`config.mk`:
```
export PLATFORM = ihp-sg13g2
export DESIGN_NAME = alu_pipe
export DESIGN_NICKNAME = d
export VERILOG_FILES = /design/src/rtl/alu_pipe.sv
export SDC_FILE = /design/constraint.sdc
export NUM_CORES = 1
export LEC_CHECK = 0
export BUFFER_PORTS_ARGS = -buffer_cell sg13g2_buf_2
export CAP_MARGIN = 20
export CORE_MARGIN = 18
export CORE_UTILIZATION = 45
export DETAILED_ROUTE_END_ITERATION = 10
export GPL_ROUTABILITY_DRIVEN = 0
export PLACE_DENSITY = 0.69
export SYNTH_ARGS = -nofsm -noshare
export SYNTH_HDL_FRONTEND = slang
export SYNTH_SLANG_ARGS = --single-unit
export TNS_END_PERCENT = 100
```
`constraint.sdc`:
```
create_clock -name clk -period 4.1 [get_ports clk]
set_input_delay 0.205 -clock clk [delete_from_list [all_inputs] [get_ports clk]]
set_output_delay 0.205 -clock clk [all_outputs]
set_load 0.05 [all_outputs]
```
`src/rtl/alu_pipe.sv`:
```
// Two-stage pipelined ALU with valid/ready handshake on both sides and an internal {N,Z,V} flag register.
// Define ALU_MUL_EN to add an iterative unsigned multiplier (ext=1, opcode=0); default build has none.
module alu_pipe #(
    parameter int WIDTH  = 16,
    parameter int LANE_W = 4,
    parameter int IMM_W  = 4
) (
    input  logic             clk,
    input  logic             rst_n,
    input  logic             in_valid,
    output logic             in_ready,
    input  logic [3:0]       opcode,
    input  logic             ext,
    input  logic [WIDTH-1:0] src_a,
    input  logic [WIDTH-1:0] src_b,
    input  logic [IMM_W-1:0] imm,
    output logic             out_valid,
    input  logic             out_ready,
    output logic [WIDTH-1:0] result,
    output logic [2:0]       flags
);

    typedef enum logic [3:0] {
        OP_ADD    = 4'd0,
        OP_SUB    = 4'd1,
        OP_RED    = 4'd2,
        OP_XOR    = 4'd3,
        OP_SLL    = 4'd4,
        OP_SRA    = 4'd5,
        OP_ROR    = 4'd6,
        OP_PADDSB = 4'd7
    } op_e;

    localparam int NL = WIDTH / LANE_W;
    localparam logic [WIDTH-1:0]  WMIN = {1'b1, {(WIDTH-1){1'b0}}};
    localparam logic [WIDTH-1:0]  WMAX = ~WMIN;
    localparam logic [LANE_W-1:0] LMIN = {1'b1, {(LANE_W-1){1'b0}}};
    localparam logic [LANE_W-1:0] LMAX = ~LMIN;

    logic             s1_valid;
    logic [3:0]       s1_op;
    logic [WIDTH-1:0] s1_a;
    logic [WIDTH-1:0] s1_b;
    logic [IMM_W-1:0] s1_imm;
    logic             advance;

`ifdef ALU_MUL_EN
    typedef enum logic {MUL_IDLE, MUL_RUN} mul_state_e;
    localparam int CW = $clog2(WIDTH);

    logic               s1_ext;
    mul_state_e         mul_state;
    logic [CW-1:0]      mul_cnt;
    logic [2*WIDTH-1:0] mul_acc;
    logic [2*WIDTH-1:0] mul_acc_next;
    logic [2*WIDTH-1:0] mul_mcand;
    logic [WIDTH-1:0]   mul_mplier;
    logic               mul_start;

    // The output register is owned by the multiplier while it runs, so nothing may advance.
    assign advance      = (mul_state == MUL_IDLE) && (!out_valid || out_ready);
    assign mul_start    = advance && s1_valid && s1_ext && (s1_op == OP_ADD);
    assign mul_acc_next = mul_mplier[0] ? (mul_acc + mul_mcand) : mul_acc;
`else
    logic unused_ext;
    assign unused_ext = ext;
    assign advance    = !out_valid || out_ready;
`endif

    assign in_ready = !s1_valid || advance;

    always_ff @(posedge clk or negedge rst_n) begin
        if (!rst_n) begin
            s1_valid <= 1'b0;
            s1_op    <= '0;
            s1_a     <= '0;
            s1_b     <= '0;
            s1_imm   <= '0;
`ifdef ALU_MUL_EN
            s1_ext   <= 1'b0;
`endif
        end else if (in_ready) begin
            s1_valid <= in_valid;
            if (in_valid) begin
                s1_op  <= opcode;
                s1_a   <= src_a;
                s1_b   <= src_b;
                s1_imm <= imm;
`ifdef ALU_MUL_EN
                s1_ext <= ext;
`endif
            end
        end
    end

    logic             is_sub;
    logic [WIDTH-1:0] b_eff;
    logic [WIDTH-1:0] sum;
    logic             add_ovf;
    logic [WIDTH-1:0] add_sat;
    logic [WIDTH-1:0] red_acc;
    logic [WIDTH-1:0] padd_res;
    logic [LANE_W-1:0] la, lb, ls;
    logic             lovf;
    logic [31:0]      sh_amt;
    logic [WIDTH-1:0] imm_sx;
    logic [WIDTH-1:0] addr_res;
    logic [WIDTH-1:0] alu_res;
    logic [2:0]       alu_flags;

    always_comb begin
        is_sub   = (s1_op == OP_SUB);
        b_eff    = is_sub ? ~s1_b : s1_b;
        sum      = s1_a + b_eff + {{(WIDTH-1){1'b0}}, is_sub};
        add_ovf  = (s1_a[WIDTH-1] == b_eff[WIDTH-1]) && (sum[WIDTH-1] != s1_a[WIDTH-1]);
        add_sat  = add_ovf ? (s1_a[WIDTH-1] ? WMIN : WMAX) : sum;

        red_acc  = '0;
        padd_res = '0;
        la       = '0;
        lb       = '0;
        ls       = '0;
        lovf     = 1'b0;
        for (int unsigned i = 0; i < NL; i++) begin
            la       = s1_a[i*LANE_W +: LANE_W];
            lb       = s1_b[i*LANE_W +: LANE_W];
            red_acc  = red_acc + WIDTH'($signed(la)) + WIDTH'($signed(lb));
            ls       = la + lb;
            lovf     = (la[LANE_W-1] == lb[LANE_W-1]) && (ls[LANE_W-1] != la[LANE_W-1]);
            padd_res[i*LANE_W +: LANE_W] = lovf ? (la[LANE_W-1] ? LMIN : LMAX) : ls;
        end

        sh_amt   = 32'(s1_imm) % 32'(WIDTH);
        imm_sx   = WIDTH'($signed(s1_imm));
        addr_res = s1_a + {imm_sx[WIDTH-2:0], 1'b0};

        alu_res   = addr_res;
        alu_flags = flags;
        if (!s1_op[3]) begin
            case (s1_op)
                OP_ADD, OP_SUB: begin
                    alu_res   = add_sat;
                    alu_flags = {add_sat[WIDTH-1], add_sat == '0, add_ovf};
                end
                OP_RED:    alu_res = red_acc;
                OP_XOR:    alu_res = s1_a ^ s1_b;
                OP_SLL:    alu_res = s1_a << sh_amt;
                OP_SRA:    alu_res = $signed(s1_a) >>> sh_amt;
                OP_ROR:    alu_res = (s1_a >> sh_amt) | (s1_a << (32'(WIDTH) - sh_amt));
                default:   alu_res = padd_res;
            endcase
            if (s1_op == OP_XOR || s1_op == OP_SLL || s1_op == OP_SRA || s1_op == OP_ROR)
                alu_flags[1] = (alu_res == '0);
        end
    end

    always_ff @(posedge clk or negedge rst_n) begin
        if (!rst_n) begin
            out_valid  <= 1'b0;
            result     <= '0;
            flags      <= '0;
`ifdef ALU_MUL_EN
            mul_state  <= MUL_IDLE;
            mul_cnt    <= '0;
            mul_acc    <= '0;
            mul_mcand  <= '0;
            mul_mplier <= '0;
`endif
        end else begin
`ifdef ALU_MUL_EN
            if (mul_state == MUL_RUN) begin
                mul_acc    <= mul_acc_next;
                mul_mcand  <= mul_mcand << 1;
                mul_mplier <= mul_mplier >> 1;
                mul_cnt    <= mul_cnt + 1'b1;
                if (mul_cnt == CW'(WIDTH-1)) begin
                    mul_state <= MUL_IDLE;
                    out_valid <= 1'b1;
                    result    <= mul_acc_next[WIDTH-1:0];
                    flags     <= {mul_acc_next[WIDTH-1], mul_acc_next[WIDTH-1:0] == '0,
                                  mul_acc_next[2*WIDTH-1:WIDTH] != '0};
                end
            end else if (mul_start) begin
                // S1 empties into the multiplier; the previous result was consumed by this advance.
                mul_state  <= MUL_RUN;
                out_valid  <= 1'b0;
                mul_cnt    <= '0;
                mul_acc    <= '0;
                mul_mcand  <= {{WIDTH{1'b0}}, s1_a};
                mul_mplier <= s1_b;
            end else
`endif
            if (advance) begin
                out_valid <= s1_valid;
                if (s1_valid) begin
                    result <= alu_res;
                    flags  <= alu_flags;
                end
            end
        end
    end

endmodule
```
### After elaboration in Yosys (flattened, before gate mapping)

Index checks and enable logic that the tools add are counted.

* register bits after elaboration: 61
* input port bits: 45
* output and inout bits: 21
* logic and storage cells: 85

* add/subtract/negate cells: 15
* equality and inequality tests: 16
* shifts and indexed selects: 4
* muxes and demuxes: 16
* bitwise gates (word level): 4
* reductions and logical operators: 21

Operators with widths (number)
* case mux 16 bit (6 select lines): 1
* two-way mux 16 bit: 5
* adder 16 bit: 2
* logical NOT 16 bit: 2
* two-way mux 4 bit: 8
* << shifter 16 x 32 -> 16 bit: 1
* adder 16 x 1 -> 16 bit: 1
* adder 4 bit: 4
* NOT 16 bit: 1
* OR 16 bit: 1
* << shifter 16 x 4 -> 16 bit: 1
* right shift 16 x 4 -> 16 bit: 1
* >>> shifter 16 x 4 -> 16 bit: 1
* XOR 16 bit: 1
* == test 4 x 3 -> 1 bit, second input constant: 3
* adder 10 x 4 -> 11 bit: 1
* adder 9 x 4 -> 10 bit: 1
* adder 8 x 4 -> 9 bit: 1
* adder 7 x 4 -> 8 bit: 1
* == test 4 x 2 -> 1 bit, second input constant: 2
* AND reduction 4 bit: 2
* adder 6 x 4 -> 7 bit: 1
* adder 5 x 4 -> 6 bit: 1
* subtractor 5 x 4 -> 6 bit, first input constant: 1
* other kinds (14): 32

### Longest topological paths before layout

Gate-level depths: netlist (run 1).

* depth after elaboration: 11
* gate-level depth with buffers: 21
* mapped depth without buffers: 13

### Worst setup path after synthesis (run 1)

Ideal clock, no wire load.

* path kind: register to register
* start: register s1_op[3]
* end: register flags[1]
* setup time: 0.128 ns
* arrival: 2.218 ns
* data required time: 3.972 ns
* setup slack: 1.754 ns
* cell stages (with the launch flop): 20
* clock period less this slack: 2.346 ns
* path through: dfrbpq_1 > buf_8 > or2_1 > buf_8 > nor2_1 > buf_4 > mux2_1 > a221oi_1 > buf_4 > or4_1 > buf_2 > nand3_1 > a21o_2 > buf_8 > a21oi_1 > nand2b_1 > nand4_1 > nor4_1 > nand4_1 > o21ai_1

* cells in the longest elaborated chain, start to end: 11
* elaborated cells on any way between the ends: 27
* those cells by class: 2 x add/sub; 8 x eq/ne; 6 x mux; 1 x bitwise; 10 x reduce/logical

Ends and longest elaborated chain
* start: declaration: line 41 `logic [3:0] s1_op;`
* start signal: assignment: line 85 `s1_op <= opcode;`
* == test 4 x 1 -> 1 bit: line 112, 140
* two-way mux 16 bit: line 113 `b_eff = is_sub ? ~s1_b : s1_b;`
* adder 16 bit: line 114 `sum = s1_a + b_eff + {{(WIDTH-1){1'b0}}, is_sub};`
* adder 16 x 1 -> 16 bit: line 114
* != test 1 bit: line 115 `add_ovf = (s1_a[WIDTH-1] == b_eff[WIDTH-1]) && (sum[WIDTH-1] != s1_a[WIDTH-1]);`
* logical AND 1 bit: line 115
* two-way mux 16 bit: line 116 `add_sat = add_ovf ? (s1_a[WIDTH-1] ? WMIN : WMAX) : sum;`
* case mux 16 bit (6 select lines): line 140 `case (s1_op)`
* two-way mux 16 bit: line 139 `if (!s1_op[3]) begin`
* logical NOT 16 bit: line 153 `alu_flags[1] = (alu_res == '0);`
* two-way mux 1 bit: line 152 `if (s1_op == OP_XOR || s1_op == OP_SLL || s1_op == OP_SRA || s1_op == OP_ROR)`
* end signal: assignment: line 197 `flags <= alu_flags;`
* end: declaration: line 20 `output logic [2:0] flags`

Several ways; a longest one is shown, not always the timed one. The select of a mux whose other input is x is not followed.
A chain may end at the register's enable or synchronous reset.

### Worst setup path after layout (run 1)

* start: register s1_op[1]
* end: register flags[1]

The elaborated chain is that of the path after synthesis.

==> results of run 1 <==
-- metrics by stage --
step | hold WS, ps | area, um2
5_1_grt | 35.8 | 19200
3_5_place_dp | 276 | 18400
2_1_floorplan | 283 | 18800
6_report | 67.1 | 19200
3_3_place_gp | 274 | 18400
4_1_cts | 9.02 | 19200
-- metal layers --
metal	vias up	global-route usage	routed length, um
Metal1	5559	-	-
Metal2	5506	0.280	22700
Metal3	739	0.189	23500
Metal4	28	0.00793	5310
Metal5	-	0	311
-- power by group through the flow --
stage	clock network [mW]	registers, mW	logic (mW)
after CTS	0.858	1.04	2.86
after global placement	0	1.04	2.79
final	0.847	1.04	2.93
after detailed placement	0	1.04	2.84
after floorplan	0	1.11	2.26
after global routing	0.885	1.05	3.16
-- registers in the layout, summed over array words and instances (netlist names) --
signal	flops
s1_op	4
s1_b	16
flags	3
s1_valid	1
result	16
s1_a	16
s1_imm	4
out_valid	1
-- logic make-up after synthesis --
family	count (synthesis)
AOI/OAI and AO/OA	414
xor gates and xnor gates	127
buffers and inverters	252
DFF	61
and+or+nand+nor	582
muxes	94
-- cell usage in the layout (no fill, tap or decap), types with 2 or more instances in the layout --
cell      instances
a21o_1           29
a21o_2            3
a21oi_1         147
a21oi_2           3
a221oi_1         61
a22oi_1          28
and2_1           37
and3_1           11
and3_2            2
and4_1            8
buf_1           177
buf_16           16
buf_2            64
dfrbpq_1         61
inv_1            46
inv_2             5
mux2_1           80
mux4_1           13
nand2_1         126
nand2b_1         35
nand3_1          67
nand3b_1          9
nand4_1          29
nor2_1          116
nor2_2            3
nor2b_1          16
nor3_1           52
nor3_2            5
nor4_1           24
nor4_2            3
o21ai_1         143
or2_1            19
or3_1             8
or4_1             9
xnor2_1         101
xor2_1           26
-- cell type report --
type | instances | area [um2]
clock buffer | 17 | 749
fill | 2587 | 21700
timing repair buffer | 241 | 1870
inverter | 48 | 270
sequential | 61 | 2990
multi-input combinational | 1217 | 13300
clock inverter | 3 | 16.3
-- worst paths after layout --
kind,start,to,slack [ps]
setup reg to reg,s1_op[1],flags[1],690
hold reg to reg,flags[0],flags[0],280
max in group asynchronous,rst_n,s1_a[10],3110
setup / recovery,s1_op[1],flags[1],690
min in group asynchronous,rst_n,s1_imm[1],130
hold / removal,in_valid,s1_valid,70
==> results_dict.tcl, run 1 <==
set metrics [dict create \
    p_seq_frac 0.215 \
    n_antenna_cell 0 \
    finalNonFillerCells 1587 \
    path_cells "buf_1 > nor2b_2 > buf_1 > buf_1 > nand3_1 > a22oi_1 > and3_1 > a21oi_1 > nand2b_1 > a221oi_1 > xnor2_1 > o21ai_1 > a221oi_1 > nand4_1 > nand3b_1 > o21ai_1" \
    htreeDepth 4 \
    dpl.cell_count 1567 \
    clk_pin_slew_worst_paths_ps 30 \
    die_area_um2 57900 \
    setup_violations 0 \
    required_ps 4260 \
    sw_frac_of_total 0.451 \
    max_stage_delay_ps 370 \
    synthMuxAreaShare 0.104 \
    leakage_nw 1430 \
    synth_top_area_share 0.159 \
    cp_top_family "simple AND/OR/NAND/NOR gates" \
    syn_area_um2 18800 \
    final-hold-violation-count 0 \
    dp_slack_ps 849 \
    violations "fanout limit" \
    grt_pass1_wl_mm 77.5 \
    power_frac_comb 0.609 \
    syn_nets 1575 \
    start_util 0.461 \
    endpoint_kind "register" \
    crit_top_cell "buf_1" \
    pin_count 66 \
    arrival_ps 3570 \
    p_sw_mw 2.17 \
    firstDrtPassIters 5 \
    crit_path_max_fanout 8 \
    via_per_inst 7.46 \
    power_density_nw_per_um2 251 \
    hp-class "in2reg" \
    rsz0062_at_grt "false" \
    final_nets 1631 \
    grt_max_degree 17 \
    holdPathStages 2 \
    antenna_found_initial 0 \
    synth.area.top_cells "dfrbpq_1, xnor2_1, mux2_1" \
    slowest_stage "nand4_1" \
    startpoint_type "register" \
    synth_simple_gate_area_frac 0.278 \
    setup_tns_ps 0 \
    clock_path_buffers 2 \
    p_total_mw 4.82 \
    vias 11800 \
    synth.avg_cell_area_um2 12.3 \
    max_slew_margin 0.763 \
    cts_sinks 61 \
    reg2reg_depth 16 \
    core_area_um2 40900 \
    yosysTopAreaCell "dfrbpq_1" \
    fin_crit_sh 0.831 \
    pwr-share-clk 0.176 \
    synth_compound_area_frac 0.227 \
    synth_comb_area_leader "simple AND/OR/NAND/NOR gates" \
    yosysSeqAreaShare 0.159 \
    port-buffer-count 64 \
    hold_buffers 0 \
    clk_latency_ps 310 \
    antenna_left 0 \
    crit_type "reg2reg" \
    status "complete, but fails checks" \
    die_w_um 241 \
    peakVddDrop_uv 7920 \
    cts_inserted_buffers 17 \
    synth_xor_area_frac 0.0978 \
    rows 53 \
    grt_overflow 0 \
    maxSlewViolCount 0 \
    grt_pass1_vias 10800 \
    post-route-util 0.470 \
    yosysWarnings 1 \
    synthToLayoutAreaGrowth_pct 1.92 \
    cts_tree "done" \
    postCtsSetupRepairBufs 0 \
    post_cts_resized 0 \
    root_buffer "buf_8" \
    tightest_slew_ps 594 \
    max_freq_mhz 293 \
    hpwl_mm 41.8 \
    maxCapViolCount 0 \
    cp.depth 16 \
    drtIter0Drc 1047 \
    ys_ff_latch 61 \
    layout-drive-gt1-share 0.0687 \
    grt_usage 0.117 \
    final.setup.worst_slack_ps 692 \
    yosysMostFrequentCell "a21oi_1" \
    drt-total-wl_mm 51.8 \
    synth_flop_cell "dfrbpq_1" \
    n_tap_cell 0 \
    syn_inst 1530 \
    fin_crit_ps 3410 \
    synth_cell_types 42 \
    crit_buf_inv 3 \
    routedWlPerCell_um 32.6 \
    drv_fanout 1 \
    worst_clock_skew_ps 13.3 \
    yosys-top-cells-count "a21oi_1, o21ai_1, nand2_1" \
    p_int_mw 2.64 \
    die_h_um 241 \
    drc 0 \
]
Power figures use the tool's default switching activity.
==> run 2, diff against run 1 <==
==> constraint.sdc (replaced) <==
create_clock -name clk -period 3.5 [get_ports clk]
set_input_delay 0.175 -clock clk [delete_from_list [all_inputs] [get_ports clk]]
set_output_delay 0.175 -clock clk [all_outputs]
set_load 0.05 [all_outputs]
==> run 2 against run 1 <==
  * Global-route usage about the same
  * The run still ends with fanout limit unresolved
  * Die area unchanged
  * Wire length down 0.11%
  * Largest power group unchanged
  * Power up 17%
  * Via count down 0.35%
  * Critical path depth down 2
  * Sequential cell count unchanged
  * Cell area up 1.2%
  * Non-clock buffer count up 17
==> results_dict.tcl, run 2 (synthesis gave the netlist of run 1 again) <==
set metrics [dict create \
    root_buffer "buf_8" \
    firstDrtPassIters 5 \
    rrSetupSlack_ps 200 \
    post_cts_resized 0 \
    crit_buf_inv 2 \
    htreeDepth 4 \
    pin_count 66 \
    drtIter0Drc 1031 \
    drv_fanout 1 \
    clk_latency_ps 310 \
    grt_max_degree 17 \
    max_freq_mhz 303 \
    crit_path_max_fanout 8 \
    finalNonFillerCells 1604 \
    metal3WireLength_mm 23.6 \
    hold_start "src_b[14]" \
    largest_registers "result x16, s1_a x16, s1_b x16" \
    whs_ps 54.4 \
    final_nets 1648 \
    rows 53 \
    p_int_mw 3.11 \
    status "complete, but fails checks" \
    fin_crit_sh 0.942 \
    maxSlewViolCount 0 \
    antenna_left 0 \
    hp-class "in2reg" \
    max_stage_delay_ps 340 \
    setup_tns_ps 0 \
    rsz0062_at_grt "false" \
    peakVddDrop_uv 7290 \
    route.metal4.wl_mm 5.48 \
    power_density_nw_per_um2 291 \
    worst_clock_skew_ps 24.8 \
    layout-drive-gt1-share 0.0711 \
    post-route-util 0.475 \
    clk_pin_slew_worst_paths_ps 30 \
    grt_overflow 0 \
    via_per_inst 7.35 \
    holdPathStages 2 \
    cts_sinks 61 \
    grt_pass1_vias 11000 \
    arrival_ps 3470 \
    cts_tree "done" \
    drt-metal2-wl_mm 22.5 \
    seq_area_um2 2990 \
    core_area_um2 40900 \
    antenna_found_initial 0 \
    cp_top_family "compound AO/OA/AOI/OAI gates" \
    routedWlPerCell_um 32.2 \
    p_seq_frac 0.216 \
    layout_common_cells "buf_1, a21oi_1, o21ai_1" \
    power_frac_comb 0.609 \
    hpwl_mm 42.0 \
    dp_slack_ps 305 \
    leakage_nw 1430 \
    synthToLayoutAreaGrowth_pct 3.10 \
    n_antenna_cell 0 \
    crit_type "reg2reg" \
    start_util 0.461 \
    design_area_um2 19400 \
    n_tap_cell 0 \
    vias 11800 \
    final_common_cell "buf_1" \
    reg2reg_to "flags[1]" \
    fin_crit_ps 3300 \
    path_cells "inv_2 > o21ai_1 > buf_1 > xnor2_1 > xnor2_1 > nand2_1 > a221oi_1 > xnor2_1 > a221oi_1 > and4_1 > nand4_1 > nor4_1 > nand4_1 > o21ai_1" \
    pwr-share-clk 0.176 \
    drt-total-wl_mm 51.7 \
    port-buffer-count 64 \
    grt_pass1_wl_mm 77.2 \
    tightest_slew_ps 493 \
    required_ps 3670 \
    fillers 2540 \
    placed_cell_area_um2 18500 \
    max_slew_margin 0.803 \
    final.setup.worst_slack_ps 203 \
    dpl.cell_count 1574 \
    multi_input_area_um2 13300 \
    p_sw_mw 2.55 \
    drc 0 \
    sw_frac_of_total 0.450 \
    reg2reg_depth 14 \
    die_h_um 241 \
    clock_path_buffers 2 \
    p_total_mw 5.66 \
    final-hold-violation-count 0 \
    endpoint_kind "register" \
    maxCapViolCount 0 \
    crit_top_cell "xnor2_1" \
    setup_violations 0 \
    min_to "s1_b[14]" \
    die_area_um2 57900 \
    slowest_stage "dfrbpq_1" \
    grt_usage 0.116 \
    r2r-start "s1_a[0]" \
    violations "fanout limit" \
    startpoint_type "register" \
    cts_inserted_buffers 17 \
    die_w_um 241 \
]
-- run 2: cell types whose count changed in the layout (fill, tap and decap cells not counted) --
cell / delta
buf_1: +2
buf_2: +5
dlygate4sd3_1: +10
-- run 2: repair_timing --
action | CTS | global route
hold endpoints to repair | 1 | 9
hold buffers | 1 | 9
setup buffers | 0 | 0
-- run 2: worst max-delay path by stage --
stage / from / to / cells after the start
floorplan: s1_op[3] / flags[1] / 19
global placement: s1_a[0] / flags[1] / 14
detailed placement: s1_a[0] / flags[1] / 14
CTS: s1_a[0] / flags[1] / 14
global route: s1_a[0] / flags[1] / 15
finish: s1_a[0] / flags[1] / 14
-- run 2: cell type report --
class	count	share of cell area
clock buffers	17	0.0386
clock inverters	3	0.000840
inverters	48	0.0139
flip-flops and latches	61	0.154
repair buffers	258	0.107
multi-input cells	1217	0.685
-- run 2: power by group through the flow --
stage | registers, mW | logic (mW) | clock network, mW
2_1_floorplan | 1.30 | 2.65 | 0
3_3_place_gp | 1.23 | 3.27 | 0
3_5_place_dp | 1.23 | 3.34 | 0
4_1_cts | 1.22 | 3.35 | 1.01
5_1_grt | 1.24 | 3.71 | 1.04
6_report | 1.22 | 3.44 | 0.993
-- run 2: routing by layer --
| layer | global-route usage | share of wire |
|---|---|---|
| Metal5 | 0 | 0.0027 |
| Metal4 | 0.0165 | 0.11 |
| Metal3 | 0.191 | 0.46 |
| Metal2 | 0.267 | 0.43 |
